Note: the PDK is modified. The flow below ran on IHP SG13G2 with a modified .lib file, in which the cells' delays, pin capacitances and power were randomly rescaled. The results are therefore not those of the original IHP SG13G2. The other PDK files (.lef, .gds, wire RC) are unchanged.

<file path="config.mk">
export PLATFORM = ihp-sg13g2
export DESIGN_NAME = lab4_net_router_ctrl_flat
export DESIGN_NICKNAME = d
export VERILOG_FILES = /design/src/rtl/lab4_net_router_ctrl_if.sv /design/src/rtl/lab4_net_router_ctrl.sv /design/src/flat_wrapper.sv
export SDC_FILE = /design/constraint.sdc
export NUM_CORES = 1
export LEC_CHECK = 0
export ABC_AREA = 1
export BUFFER_PORTS_ARGS = -buffer_cell sg13g2_buf_4
export CAP_MARGIN = 20
export CORE_AREA = 22 22 85 88
export DETAILED_ROUTE_END_ITERATION = 10
export DIE_AREA = 0 0 107 110
export GPL_TIMING_DRIVEN = 0
export LIB_FILES = /design/modified/sg13g2_stdcell_typ_1p20V_25C.lib
export SYNTH_ARGS = -nofsm -noshare
export SYNTH_HDL_FRONTEND = slang
export SYNTH_SLANG_ARGS = --single-unit
</file>
<file path="constraint.sdc">
create_clock -name vclk -period 0.9
set_input_delay 0 -clock vclk [all_inputs]
set_output_delay 0 -clock vclk [all_outputs]
set_load 0.05 [all_outputs]
</file>
<file path="src/rtl/lab4_net_router_ctrl_if.sv">
// Handshake bundle between the ring router datapath and its control unit.
// master = datapath side, slave = control unit side.
interface lab4_net_router_ctrl_if;
    logic       inq0_val;
    logic       inq1_val;
    logic       inq2_val;
    logic       inq0_rdy;
    logic       inq1_rdy;
    logic       inq2_rdy;
    logic [1:0] inq0_dest;
    logic [1:0] inq1_dest;
    logic [1:0] inq2_dest;
    logic       out0_val;
    logic       out1_val;
    logic       out2_val;
    logic       out0_rdy;
    logic       out1_rdy;
    logic       out2_rdy;
    logic [1:0] xbar_sel0;
    logic [1:0] xbar_sel1;
    logic [1:0] xbar_sel2;

    modport master (
        output inq0_val, inq1_val, inq2_val,
        output inq0_dest, inq1_dest, inq2_dest,
        output out0_rdy, out1_rdy, out2_rdy,
        input  inq0_rdy, inq1_rdy, inq2_rdy,
        input  out0_val, out1_val, out2_val,
        input  xbar_sel0, xbar_sel1, xbar_sel2
    );

    modport slave (
        input  inq0_val, inq1_val, inq2_val,
        input  inq0_dest, inq1_dest, inq2_dest,
        input  out0_rdy, out1_rdy, out2_rdy,
        output inq0_rdy, inq1_rdy, inq2_rdy,
        output out0_val, out1_val, out2_val,
        output xbar_sel0, xbar_sel1, xbar_sel2
    );
endinterface

</file>
<file path="src/rtl/lab4_net_router_ctrl.sv">
// Three-port ring router control: route, per-output arbitration, xbar selects.
// LAB4_NET_ROUTER_CTRL_RR_EN selects round-robin; otherwise fixed 0 > 1 > 2.
module lab4_net_router_ctrl #(
    parameter int p_router_id   = 0,
    parameter int p_num_routers = 4
) (
    input logic                  clk,
    input logic                  reset,
    lab4_net_router_ctrl_if.slave rif
);

    logic [2:0]      val;
    logic [2:0]      ordy;
    logic [2:0]      irdy;
    logic [2:0]      oval;
    logic [2:0]      any;
    logic [2:0][1:0] dest;
    logic [2:0][1:0] route;
    logic [2:0][2:0] req;
    logic [2:0][1:0] sel;
    logic [2:0][1:0] xsel;
    logic [2:0][1:0] ptr;

    assign val  = {rif.inq2_val, rif.inq1_val, rif.inq0_val};
    assign ordy = {rif.out2_rdy, rif.out1_rdy, rif.out0_rdy};
    assign dest = {rif.inq2_dest, rif.inq1_dest, rif.inq0_dest};

    assign rif.inq0_rdy  = irdy[0];
    assign rif.inq1_rdy  = irdy[1];
    assign rif.inq2_rdy  = irdy[2];
    assign rif.out0_val  = oval[0];
    assign rif.out1_val  = oval[1];
    assign rif.out2_val  = oval[2];
    assign rif.xbar_sel0 = xsel[0];
    assign rif.xbar_sel1 = xsel[1];
    assign rif.xbar_sel2 = xsel[2];

    // Ring distance to the destination picks west/terminal/east; ties go east.
    function automatic logic [1:0] route_of(input logic [1:0] d);
        logic [2:0] t;
        logic [1:0] r;
        t = {1'b0, d} + 3'(p_num_routers) - 3'(p_router_id);
        if (t >= 3'(p_num_routers)) t = t - 3'(p_num_routers);
        if (t >= 3'(p_num_routers)) t = t - 3'(p_num_routers);
        if (t == 3'd0)
            r = 2'd1;
        else if (t <= 3'(p_num_routers / 2))
            r = 2'd2;
        else
            r = 2'd0;
        return r;
    endfunction

    // First requester starting at p, wrapping mod 3; pointer 3 acts as 0.
    function automatic logic [1:0] arb(input logic [2:0] rq, input logic [1:0] p);
        logic [1:0] base;
        logic [2:0] s;
        logic [1:0] idx;
        logic [1:0] g;
        logic       found;
        base  = (p == 2'd3) ? 2'd0 : p;
        g     = 2'd0;
        found = 1'b0;
        for (int k = 0; k < 3; k++) begin
            s   = {1'b0, base} + 3'(k);
            idx = 2'((s >= 3'd3) ? s - 3'd3 : s);
            if (!found && rq[idx]) begin
                g     = idx;
                found = 1'b1;
            end
        end
        return g;
    endfunction

    always_comb begin
        route = '0;
        req   = '0;
        sel   = '0;
        any   = '0;
        for (int i = 0; i < 3; i++)
            route[i] = route_of(dest[i]);
        for (int o = 0; o < 3; o++) begin
            for (int i = 0; i < 3; i++)
                req[o][i] = val[i] && (route[i] == 2'(o));
            any[o] = |req[o];
            sel[o] = arb(req[o], ptr[o]);
        end
    end

    always_comb begin
        oval = '0;
        xsel = '0;
        irdy = '0;
        if (!reset) begin
            for (int o = 0; o < 3; o++) begin
                oval[o] = any[o];
                xsel[o] = sel[o];
            end
            for (int i = 0; i < 3; i++)
                irdy[i] = val[i] && any[route[i]]
                        && (sel[route[i]] == 2'(i))
                        && ordy[route[i]];
        end
    end

`ifdef LAB4_NET_ROUTER_CTRL_RR_EN
    logic [2:0] fire;

    assign fire = oval & ordy;

    always_ff @(posedge clk or posedge reset) begin
        if (reset) begin
            ptr <= '0;
        end else begin
            for (int o = 0; o < 3; o++)
                if (fire[o])
                    ptr[o] <= (sel[o] == 2'd2) ? 2'd0 : sel[o] + 2'd1;
        end
    end
`else
    logic unused_clk;

    assign ptr        = '0;
    assign unused_clk = clk;
`endif

endmodule
</file>
<file path="src/flat_wrapper.sv">
// flat-port wrapper written by rule: the top's interface ports become plain ports
module lab4_net_router_ctrl_flat 
#(
    parameter int p_router_id   = 0,
    parameter int p_num_routers = 4
)
  (clk, reset, rif_inq0_val, rif_inq1_val, rif_inq2_val, rif_inq0_dest, rif_inq1_dest, rif_inq2_dest, rif_out0_rdy, rif_out1_rdy, rif_out2_rdy, rif_inq0_rdy, rif_inq1_rdy, rif_inq2_rdy, rif_out0_val, rif_out1_val, rif_out2_val, rif_xbar_sel0, rif_xbar_sel1, rif_xbar_sel2);
  lab4_net_router_ctrl_if rif_i ();
  input logic clk;
  input logic reset;
  input wire logic [$bits(rif_i.inq0_val)-1:0] rif_inq0_val;
  input wire logic [$bits(rif_i.inq1_val)-1:0] rif_inq1_val;
  input wire logic [$bits(rif_i.inq2_val)-1:0] rif_inq2_val;
  input wire logic [$bits(rif_i.inq0_dest)-1:0] rif_inq0_dest;
  input wire logic [$bits(rif_i.inq1_dest)-1:0] rif_inq1_dest;
  input wire logic [$bits(rif_i.inq2_dest)-1:0] rif_inq2_dest;
  input wire logic [$bits(rif_i.out0_rdy)-1:0] rif_out0_rdy;
  input wire logic [$bits(rif_i.out1_rdy)-1:0] rif_out1_rdy;
  input wire logic [$bits(rif_i.out2_rdy)-1:0] rif_out2_rdy;
  output wire logic [$bits(rif_i.inq0_rdy)-1:0] rif_inq0_rdy;
  output wire logic [$bits(rif_i.inq1_rdy)-1:0] rif_inq1_rdy;
  output wire logic [$bits(rif_i.inq2_rdy)-1:0] rif_inq2_rdy;
  output wire logic [$bits(rif_i.out0_val)-1:0] rif_out0_val;
  output wire logic [$bits(rif_i.out1_val)-1:0] rif_out1_val;
  output wire logic [$bits(rif_i.out2_val)-1:0] rif_out2_val;
  output wire logic [$bits(rif_i.xbar_sel0)-1:0] rif_xbar_sel0;
  output wire logic [$bits(rif_i.xbar_sel1)-1:0] rif_xbar_sel1;
  output wire logic [$bits(rif_i.xbar_sel2)-1:0] rif_xbar_sel2;
  assign rif_i.inq0_val = rif_inq0_val;
  assign rif_i.inq1_val = rif_inq1_val;
  assign rif_i.inq2_val = rif_inq2_val;
  assign rif_i.inq0_dest = rif_inq0_dest;
  assign rif_i.inq1_dest = rif_inq1_dest;
  assign rif_i.inq2_dest = rif_inq2_dest;
  assign rif_i.out0_rdy = rif_out0_rdy;
  assign rif_i.out1_rdy = rif_out1_rdy;
  assign rif_i.out2_rdy = rif_out2_rdy;
  assign rif_inq0_rdy = rif_i.inq0_rdy;
  assign rif_inq1_rdy = rif_i.inq1_rdy;
  assign rif_inq2_rdy = rif_i.inq2_rdy;
  assign rif_out0_val = rif_i.out0_val;
  assign rif_out1_val = rif_i.out1_val;
  assign rif_out2_val = rif_i.out2_val;
  assign rif_xbar_sel0 = rif_i.xbar_sel0;
  assign rif_xbar_sel1 = rif_i.xbar_sel1;
  assign rif_xbar_sel2 = rif_i.xbar_sel2;
  lab4_net_router_ctrl #(.p_router_id(p_router_id), .p_num_routers(p_num_routers)) u_core (.clk(clk), .reset(reset), .rif(rif_i));
endmodule
</file>
<file path="ihp-sg13g2_excerpts/config.mk">
# Excerpt of ihp-sg13g2/config.mk
# The design's config.mk overrides what is set with ?=.
export DONT_USE_CELLS += \
sg13g2_lgcp_1 \
sg13g2_sighold \
sg13g2_slgcp_1 \
sg13g2_dfrbp_2
export CORE_MARGIN ?= 17.5
export PLACE_DENSITY ?= 0.65
export MIN_ROUTING_LAYER    ?= Metal2
export MAX_ROUTING_LAYER    ?= Metal5
</file>
<file path="ihp-sg13g2_excerpts/tech.lef">
# Excerpt of ihp-sg13g2/lef/sg13g2_tech.lef
LAYER Metal2
  TYPE ROUTING ;
  DIRECTION VERTICAL ;
  PITCH 0.48 ;
  WIDTH 0.20 ;
END Metal2
LAYER Metal3
  TYPE ROUTING ;
  DIRECTION HORIZONTAL ;
  PITCH 0.42 ;
  WIDTH 0.20 ;
END Metal3
LAYER Metal4
  TYPE ROUTING ;
  DIRECTION VERTICAL ;
  PITCH 0.48 ;
  WIDTH 0.20 ;
END Metal4
LAYER Metal5
  TYPE ROUTING ;
  DIRECTION HORIZONTAL ;
  PITCH 0.42 ;
  WIDTH 0.20 ;
END Metal5
# Excerpt of ihp-sg13g2/lef/sg13g2_stdcell.lef
SITE CoreSite
  CLASS CORE ;
  SIZE 0.48 BY 3.78 ;
END CoreSite
</file>
<file path="ihp-sg13g2_excerpts/setRC.tcl">
# Excerpt of ihp-sg13g2/setRC.tcl
# kohm/um and pF/um, for estimates until the routed wires are extracted.
set_layer_rc -layer Metal2 -resistance 2.53519E-03 -capacitance 1.69121E-04
set_layer_rc -layer Metal3 -resistance 1.54329E-03 -capacitance 1.82832E-04
set_layer_rc -layer Metal4 -resistance 6.31424E-04 -capacitance 1.66454E-04
set_layer_rc -layer Metal5 -resistance 6.84051E-04 -capacitance 8.57431E-05
set_wire_rc -signal -resistance 2.07259E-03 -capacitance 1.73072E-04
set_wire_rc -clock -resistance 2.48603E-03 -capacitance 1.44812E-04
</file>
<file path="ihp-sg13g2_excerpts/modified/cells.lib">
/* modified .lib (not the original values) */
/* Excerpt of the modified library that the flow read. Cells: for some kinds of gate, the type with
   the most total area after synthesis (run 1). It also covers part of the worst setup path after
   layout (run 1). Some of that path's arcs have their delay table, with only the index points near
   the path's slews and loads. Further tables are examples, with their first few index points only.
   Other cells, attributes and tables are omitted. */
/* /design/modified/sg13g2_stdcell_typ_1p20V_25C.lib (modified) */
library (sg13g2_stdcell_typ_1p20V_25C) {
  delay_model : table_lookup;
  capacitive_load_unit (1,pf);
  leakage_power_unit : "1pW";
  time_unit : "1ns";
  voltage_unit : "1V";
  nom_voltage : 1.2;
  power_lut_template (POWER_7x7ds1) {
    variable_1 : input_transition_time;
    variable_2 : total_output_net_capacitance;
  }
  lu_table_template (TIMING_DELAY_7x7ds1) {
    variable_1 : input_net_transition;
    variable_2 : total_output_net_capacitance;
  }
  cell (sg13g2_a21oi_1) {
    area : 9.072;
    cell_leakage_power : 40.0669;
    pin (Y) {
      direction : "output";
      function : "!((A1*A2)+B1)";
      max_capacitance : 0.3;
      timing () {
        related_pin : "A1";
        timing_sense : negative_unate;
        timing_type : combinational;
        cell_rise (TIMING_DELAY_7x7ds1) {
          index_1 ("0.0186, 0.0966, 0.174");
          index_2 ("0.001, 0.0234");
          values ( \
            "0.0741181, 0.282351", \
            "0.114784, 0.333636", \
            "0.137044, 0.376754" \
          );
        }
      }
    }
    pin (A1) {
      direction : "input";
      capacitance : 0.00403865;
    }
    pin (A2) {
      direction : "input";
      capacitance : 0.00408632;
    }
    pin (B1) {
      direction : "input";
      capacitance : 0.00385691;
    }
  }
  cell (sg13g2_and2_1) {
    area : 9.072;
    cell_leakage_power : 63.3006;
    pin (X) {
      direction : "output";
      function : "(A*B)";
      max_capacitance : 0.3;
      timing () {
        related_pin : "A";
        timing_sense : positive_unate;
        timing_type : combinational;
        cell_rise (TIMING_DELAY_7x7ds1) {
          index_1 ("0.0186, 0.0966");
          index_2 ("0.001, 0.0234");
          values ( \
            "0.0755791, 0.153993", \
            "0.112275, 0.191799" \
          );
        }
      }
    }
    pin (A) {
      direction : "input";
      capacitance : 0.00254256;
    }
    pin (B) {
      direction : "input";
      capacitance : 0.00253612;
    }
  }
  cell (sg13g2_buf_8) {
    area : 23.5872;
    pin (X) {
      direction : "output";
      function : "A";
      max_capacitance : 2.4;
      timing () {
        related_pin : "A";
        timing_sense : positive_unate;
        timing_type : combinational;
        cell_fall (TIMING_DELAY_7x7ds1) {
          index_1 ("0.0186, 0.0966");
          index_2 ("0.001, 0.1872");
          values ( \
            "0.104017, 0.212164", \
            "0.165327, 0.275469" \
          );
        }
      }
    }
    pin (A) {
      direction : "input";
      capacitance : 0.00959367;
    }
  }
  cell (sg13g2_inv_2) {
    area : 7.2576;
    cell_leakage_power : 60.4589;
    pin (Y) {
      direction : "output";
      function : "!(A)";
      max_capacitance : 0.6;
      timing () {
        related_pin : "A";
        timing_sense : negative_unate;
        timing_type : combinational;
        cell_rise (TIMING_DELAY_7x7ds1) {
          index_1 ("0.0186, 0.0966");
          index_2 ("0.001, 0.0468, 0.078");
          values ( \
            "0.0230675, 0.10875, 0.164538", \
            "0.0434259, 0.163464, 0.221489" \
          );
        }
      }
      internal_power () {
        related_pin : "A";
        rise_power (POWER_7x7ds1) {
          index_1 ("0.0186, 0.0966");
          index_2 ("0.001, 0.0468, 0.078");
          values ( \
            "0.00446634, 0.00619301, 0.00616716", \
            "0.00469229, 0.00534075, 0.00560199" \
          );
        }
      }
    }
    pin (A) {
      direction : "input";
      capacitance : 0.00646936;
    }
  }
  cell (sg13g2_nand2_2) {
    area : 10.8864;
    pin (Y) {
      direction : "output";
      function : "!(A*B)";
      max_capacitance : 0.6;
      timing () {
        related_pin : "B";
        timing_sense : negative_unate;
        timing_type : combinational;
        cell_rise (TIMING_DELAY_7x7ds1) {
          index_1 ("0.0186, 0.0966");
          index_2 ("0.001, 0.0468");
          values ( \
            "0.0283046, 0.103873", \
            "0.0560886, 0.15353" \
          );
        }
        cell_fall (TIMING_DELAY_7x7ds1) {
          index_1 ("0.0186, 0.0966");
          index_2 ("0.001, 0.0468");
          values ( \
            "0.0385708, 0.153163", \
            "0.0659588, 0.195676" \
          );
        }
      }
    }
    pin (A) {
      direction : "input";
      capacitance : 0.00659811;
    }
    pin (B) {
      direction : "input";
      capacitance : 0.00674149;
    }
  }
  cell (sg13g2_nand3_1) {
    area : 9.072;
    cell_leakage_power : 39.2332;
    pin (Y) {
      direction : "output";
      function : "!(A*B*C)";
      max_capacitance : 0.3;
      internal_power () {
        related_pin : "C";
        rise_power (POWER_7x7ds1) {
          index_1 ("0.0186, 0.0966, 0.174");
          index_2 ("0.001, 0.0234");
          values ( \
            "0.0034227, 0.00344005", \
            "0.00311372, 0.00328477", \
            "0.00320088, 0.00320269" \
          );
        }
      }
    }
    pin (A) {
      direction : "input";
      capacitance : 0.00339813;
    }
    pin (B) {
      direction : "input";
      capacitance : 0.0035512;
    }
    pin (C) {
      direction : "input";
      capacitance : 0.00351542;
    }
  }
  cell (sg13g2_nor2_1) {
    area : 7.2576;
    cell_leakage_power : 29.8525;
    pin (Y) {
      direction : "output";
      function : "!(A+B)";
      max_capacitance : 0.3;
      internal_power () {
        related_pin : "B";
        rise_power (POWER_7x7ds1) {
          index_1 ("0.0186, 0.0966, 0.174");
          index_2 ("0.001, 0.0234, 0.039");
          values ( \
            "0.00324202, 0.0038484, 0.00385204", \
            "0.00312094, 0.00348078, 0.00353233", \
            "0.00334459, 0.00344867, 0.00347631" \
          );
        }
      }
    }
    pin (A) {
      direction : "input";
      capacitance : 0.00334475;
    }
    pin (B) {
      direction : "input";
      capacitance : 0.00321097;
    }
  }
  cell (sg13g2_nor2_2) {
    area : 10.8864;
    pin (Y) {
      direction : "output";
      function : "!(A+B)";
      max_capacitance : 0.3;
      timing () {
        related_pin : "A";
        timing_sense : negative_unate;
        timing_type : combinational;
        cell_fall (TIMING_DELAY_7x7ds1) {
          index_1 ("0.0186, 0.0966, 0.174");
          index_2 ("0.001, 0.0234");
          values ( \
            "0.0300289, 0.0645375", \
            "0.0620902, 0.116797", \
            "0.0801229, 0.152131" \
          );
        }
      }
      timing () {
        related_pin : "B";
        timing_sense : negative_unate;
        timing_type : combinational;
        cell_rise (TIMING_DELAY_7x7ds1) {
          index_1 ("0.0186, 0.0966");
          index_2 ("0.001, 0.0234, 0.039");
          values ( \
            "0.0394473, 0.126133, 0.184118", \
            "0.0655128, 0.169217, 0.228505" \
          );
        }
      }
    }
    pin (A) {
      direction : "input";
      capacitance : 0.00638365;
    }
    pin (B) {
      direction : "input";
      capacitance : 0.00616475;
    }
  }
  cell (sg13g2_nor2b_2) {
    area : 12.7008;
    pin (Y) {
      direction : "output";
      function : "!(A+!B_N)";
      max_capacitance : 0.6;
      timing () {
        related_pin : "A";
        timing_sense : negative_unate;
        timing_type : combinational;
        cell_rise (TIMING_DELAY_7x7ds1) {
          index_1 ("0.0186, 0.0966");
          index_2 ("0.001, 0.0468, 0.078");
          values ( \
            "0.0390168, 0.211986, 0.326507", \
            "0.0651577, 0.256849, 0.371547" \
          );
        }
      }
      timing () {
        related_pin : "B_N";
        timing_sense : positive_unate;
        timing_type : combinational;
        cell_rise (TIMING_DELAY_7x7ds1) {
          index_1 ("0.0186, 0.0966");
          index_2 ("0.001, 0.0468, 0.078");
          values ( \
            "0.0997678, 0.271757, 0.385801", \
            "0.148062, 0.320201, 0.434607" \
          );
        }
      }
    }
    pin (A) {
      direction : "input";
      capacitance : 0.00623882;
    }
    pin (B_N) {
      direction : "input";
      capacitance : 0.00294852;
    }
  }
}
</file>
# results with the modified .lib
Cells and area after synthesis (run 1), for the excerpt's cell types.
Instances and area: nand3_1 (count 16, area 145.2 um^2); nor2_1 (count 13, area 94.3 um^2); nand2_2 (count 7, area 76.2 um^2); inv_2 (count 5, area 36.3 um^2); nor2_2 (count 3, area 32.7 um^2); and2_1 (count 3, area 27.2 um^2); nor2b_2 (count 1, area 12.7 um^2); a21oi_1 (count 1, area 9.1 um^2); other types (7) (count 19, area 165.1 um^2); all cells (count 68, area 598.8 um^2).

Cell delays on the worst setup path of the routed design (run 1). Extracted parasitics: loads include the wires, and delays are computed at the effective capacitance, not at the whole load.

Kind: input-to-output. Arrival at the input port: 0.0000 ns.

Arc by arc: buf_8 (pins A->X, edge in and out fall->fall, wire delay to the input 0.0001 ns, input slew 0.0003 ns, fanout 4, output load 0.0312 pF, cell delay 0.1070 ns, arrival at the output 0.1071 ns); nand2_2 (pins B->Y, edge in and out fall->rise, wire delay to the input 0.0002 ns, input slew 0.0427 ns, fanout 2, output load 0.0166 pF, cell delay 0.0648 ns, arrival at the output 0.1721 ns); nand2_2 (pins B->Y, edge in and out rise->fall, wire delay to the input 0.0002 ns, input slew 0.0563 ns, fanout 2, output load 0.0117 pF, cell delay 0.0803 ns, arrival at the output 0.2526 ns); nor2_2 (pins B->Y, edge in and out fall->rise, wire delay to the input 0.0001 ns, input slew 0.0554 ns, fanout 2, output load 0.0097 pF, cell delay 0.0886 ns, arrival at the output 0.3414 ns); nor2b_2 (pins B_N->Y, edge in and out rise->rise, wire delay to the input 0.0001 ns, input slew 0.0780 ns, fanout 2, output load 0.0108 pF, cell delay 0.1733 ns, arrival at the output 0.5148 ns); nor2_2 (pins A->Y, edge in and out rise->fall, wire delay to the input 0.0001 ns, input slew 0.0850 ns, fanout 1, output load 0.0065 pF, cell delay 0.0701 ns, arrival at the output 0.5850 ns); nor2b_2 (pins A->Y, edge in and out fall->rise, wire delay to the input 0.0000 ns, input slew 0.0425 ns, fanout 1, output load 0.0112 pF, cell delay 0.0868 ns, arrival at the output 0.6718 ns); buf_8 (pins A->X, edge in and out rise->rise, wire delay to the input 0.0001 ns, input slew 0.0826 ns, fanout 1, output load 0.0529 pF, cell delay 0.1769 ns, arrival at the output 0.8488 ns).

Arrival time: 0.8496 ns. Required time: 0.9000 ns. Slack: 0.0504 ns.

# results with the modified .lib
==> results of run 1 <==
==> per-stage QoR <==
step                area [sq um]  hold slack (ps)  util, %
global placement             962              401     23.8
global route                1250              355     31.0
CTS                         1010              347     25.1
detailed placement           969              344     24.0
floorplan                    599              157        -
finish                      1250              340     31.0
==> synth_stat cells <==
cell	number	area [sq um]
nor3_2	1	16.3
nor2_2	3	32.7
and2_1	3	27.2
nand3_1	16	145
inv_2	5	36.3
nor2b_1	3	27.2
a21oi_1	1	9.07
nand2_2	7	76.2
nand2b_1	2	18.1
inv_1	2	10.9
and3_1	1	12.7
nor2b_2	1	12.7
nand2_1	8	58.1
nor2_1	13	94.3
inv_4	2	21.8
==> worst paths after layout <==
check / end / slack (ps) / depth (start not counted)
hold / removal: rif_xbar_sel0[0] / 340 / 3
setup / recovery: rif_inq2_rdy / 50 / 8
==> worst max-delay path, stage by stage <==
cell	delay (ps)
buf_8	110
nand2_2	60
nand2_2	80
nor2_2	90
nor2b_2	170
nor2_2	70
nor2b_2	90
buf_8	180
==> power by group through the flow <==
| stage | Clock (mW) | Combinational, mW | Sequential, mW |
|---|---|---|---|
| detailed placement | 0 | 0.245 | 0 |
| CTS | 0 | 0.262 | 0 |
| floorplan | 0 | 0.124 | 0 |
| global route | 0 | 0.353 | 0 |
| global placement | 0 | 0.240 | 0 |
==> routing by layer <==
| metal | vias up | global-route usage, % | part of all wire [%] |
|---|---|---|---|
| Metal1 | 274 | - | - |
| Metal2 | 187 | 6.62 | 58 |
| Metal5 | - | 0 | 0 |
| Metal4 | 0 | 0 | 0.98 |
| Metal3 | 7 | 3.60 | 41 |
==> layout make-up <==
| type | count | area, sq um |
|---|---|---|
| fillers | 291 | 2790 |
| repair buffers | 28 | 591 |
| multi-input cells | 59 | 564 |
| inverters | 9 | 96.2 |
==> timing repair <==
item	in CTS	in global routing
pin swaps	4	11
gates resized for setup	7	26
endpoints found under the setup margin	4	9
setup buffers	0	2
==> cell families after synthesis <==
| family | after synthesis | synth area share [%] |
|---|---|---|
| AOI/OAI and AO/OA | 1 | 1.52 |
| and+or+nand+nor | 58 | 87.0 |
| buffers and inverters | 9 | 11.5 |
==> impl_metrics.ini, run 1 <==
[run_status]
outcome = complete, no violations

[power]
maxPowerGroup = combinational cells
vdd_drop_max_mv = 1.39
finalPower_mw = 0.336
pwr-share-comb_pct = 100.0
comb_cell_power_mw = 0.336
p_sw_mw = 0.128
p_leak_nw = 105
power_frac_seq_pct = 0
powerDensity_nw_per_um2 = 268
p_sw_share_pct = 38.0
p_int_mw = 0.208
p_seq_mw = 0

[timing]
finalSetupViolCount = 0
maxSlewViolCount = 0
fmax_ghz = 1.18
tightest_slew_ps = 181
fin_ws_ps = 50.3
fanout_violations = 0
rsz0062_at_grt = true
finalHoldViolations = 0
period_share_pct = 94.4
relSlewSlack_pct = 92.8
finalSetupTns_ps = 0
period_minus_slack_ps = 850

[setup_path]
crit_type = in2out
crit_arrival_ps = 850
start_kind = input port
cp_max_fo = 4
critPathRequiredTime_ps = 900
end_kind = output port
startpoint = rif_inq2_dest[0]

[routing]
route.detailed.wl_per_inst_um = 21.2
metal3_length_um = 830
drt-initial-drc-count = 53
vias = 468
post_drt_via_cell_ratio = 4.88
wl_metal2_mm = 1.19
final_antenna_net_count = 0
wirelength_mm = 2.04
dr.pass1.iters = 4
drcViolationCount = 0
metal4_length_um = 20

[cells_and_area]
mostFrequentLayoutCells = nand3_1 (16), buf_4 (12), nand2_2 (10), nor2_1 (10), buf_8 (9)
area_delta_synth_final_pct = 109
drive_above_1_share_pct = 57.3
antennaDiodeCount = 0
num-clock-buffers = 0
nets = 112
seq_area_sq_um = 0
design.seq.count = 0
fin_cells = 96
final_common_cell = nand3_1

[yosys]
yosysWarnings = 0
syn_nets = 82
syn_area_sq_um = 599
syn_inst = 68
avgSynthCellArea_sq_um = 8.81
ys_seq_area_share_pct = 0
synth.distinct_cells = 15

[global_routing]
grt_pass1_wl_mm = 3.25
antenna_found_initial = 0
grt_pass1_vias = 475
grt_max_degree = 9
grtUsageTotal_pct = 2.47
overflow = 0

[die]
fp.coreArea_sq_um = 4040
die_x_um = 107
tap_cells = 0
num_rows = 17
die_height_um = 110
ios = 26
start_util_pct = 14.8
dieArea_sq_um = 11800

[worst_hold_path]
hold_class = in2out
min_from = reset

[placement]
dp_hpwl_mm = 1.85
port-buffer-count = 25
pre_cts_ws_ps = -85.8
dp_cells = 94
place_congestion = 0.499

[job]
cap_violations = 0

[clocking]
holdBufCountCts = 0
Power figures use the tool's default switching activity.
==> inputs of run 2 (changes only) <==
- CAP_MARGIN: 20 -> default
- RECOVER_POWER: default -> 50
# results with the modified .lib
==> run 2 against run 1 <==
  * Via count did not move
  * Global-route usage did not move
  * Clock-buffer cell count did not move
  * Critical endpoint unchanged
  * Largest power group unchanged
==> impl_metrics.ini, run 2 (synthesis gave the netlist of run 1 again) <==
[placement]
place_congestion = 0.499
dpl_cell_area_sq_um = 969
pre_cts_ws_ps = -85.8
port-buffer-count = 25
dp_hpwl_mm = 1.85

[cells_and_area]
mostFrequentLayoutCells = nand3_1 (16), nand2_2 (10), nor2_1 (10), buf_8 (9), buf_4 (8)
seq_area_sq_um = 0
final_common_cell = nand3_1
fillers = 293
antennaDiodeCount = 0
nets = 112
design.seq.count = 0
num-clock-buffers = 0
stdcell_area_sq_um = 1230
drive_above_1_share_pct = 57.3
area_delta_synth_final_pct = 105

[timing]
finalSetupTns_ps = 0
fanout_violations = 0
maxSlewViolCount = 0
whs_ps = 340
finalSetupViolCount = 0
rsz0062_at_grt = true
period_share_pct = 94.4
finalHoldViolations = 0
fin_ws_ps = 50.3
relSlewSlack_pct = 92.2
tightest_slew_ps = 196
fmax_ghz = 1.18
period_minus_slack_ps = 850

[routing]
dr.pass1.iters = 4
route.detailed.wl_per_inst_um = 21.3
wirelength_mm = 2.05
post_drt_via_cell_ratio = 4.88
final_antenna_net_count = 0
vias = 468
drcViolationCount = 0
drt-initial-drc-count = 42

[power]
comb_cell_power_mw = 0.331
vdd_drop_max_mv = 1.39
maxPowerGroup = combinational cells
p_sw_mw = 0.127
p_sw_share_pct = 38.4
p_int_mw = 0.204
p_leak_nw = 105
pwr-share-comb_pct = 100.0
p_seq_mw = 0
powerDensity_nw_per_um2 = 269
power_frac_seq_pct = 0

[setup_path]
cp_max_fo = 4
end_kind = output port
crit_arrival_ps = 850
crit_type = in2out
start_kind = input port
crit_buf_inv = 2
critPathRequiredTime_ps = 900
crit_slowest_cell = buf_8
cp_top_family = simple AND/OR/NAND/NOR gates
crit_path_max_incr_delay_ps = 180
crit_chain = buf_8 -> nand2_2 -> nand2_2 -> nor2_2 -> nor2b_2 -> nor2_2 -> nor2b_2 -> buf_8

[die]
num_rows = 17
die_height_um = 110
dieArea_sq_um = 11800
tap_cells = 0
ios = 26
die_x_um = 107
start_util_pct = 14.8
fp.coreArea_sq_um = 4040

[clocking]
holdBufCountCts = 0

[run_status]
outcome = complete, no violations

[job]
cap_violations = 0

[global_routing]
antenna_found_initial = 0
grt_pass1_wl_mm = 3.25
grt_max_degree = 9
grtUsageTotal_pct = 2.47
overflow = 0
grt_pass1_vias = 475

[worst_hold_path]
hold_class = in2out
run 2: cell types whose count changed in the layout (fill, tap and decap cells not counted):
| cell | change |
|---|---|
| buf_2 | +4 |
| buf_4 | -4 |
run 2: worst paths after layout:
kind          endpoint  slack (ps)             start  cells after the start
max       rif_inq2_rdy          50  rif_inq2_dest[0]                      8
min   rif_xbar_sel0[0]         340             reset                      3
run 2: per-stage QoR:
step | util, % | total power, mW | instances
detailed placement | 24.0 | 0.245 | 94
global route | 30.4 | 0.348 | 96
CTS | 25.1 | 0.262 | 94
global placement | 23.8 | 0.240 | 93
floorplan | - | 0.124 | 68
finish | 30.4 | 0.331 | 96
run 2: power groups by stage:
| stage | Clock (mW) | Sequential [mW] | Combinational (mW) |
|---|---|---|---|
| after detailed placement | 0 | 0 | 0.245 |
| after CTS | 0 | 0 | 0.262 |
| after floorplan | 0 | 0 | 0.124 |
| after global routing | 0 | 0 | 0.348 |
| after global placement | 0 | 0 | 0.240 |
run 2: final cells by class:
| type | count | area [sq um] | share of cell area (%) |
|---|---|---|---|
| Timing Repair Buffer | 28 | 570 | 46.3 |
| Multi-Input combinational cell | 59 | 564 | 45.9 |
| Inverter | 9 | 96.2 | 7.82 |
run 2: metal layers:
| layer | vias up | GRT usage [%] | wire length, um | share of wire [%] |
|---|---|---|---|---|
| Metal5 | - | 0 | 0 | 0 |
| Metal4 | 0 | 0 | 20 | 0.98 |
| Metal3 | 7 | 3.60 | 834 | 41 |
| Metal2 | 187 | 6.62 | 1190 | 58 |
| Metal1 | 274 | - | - | - |
run 2: repair_timing:
item                                    4_1_cts  5_1_grt
gates resized for setup                       7       26
endpoints found under the setup margin        4        9
setup buffers                                 0        2
endpoints found under the hold margin         0        0
pin swaps                                     4       11
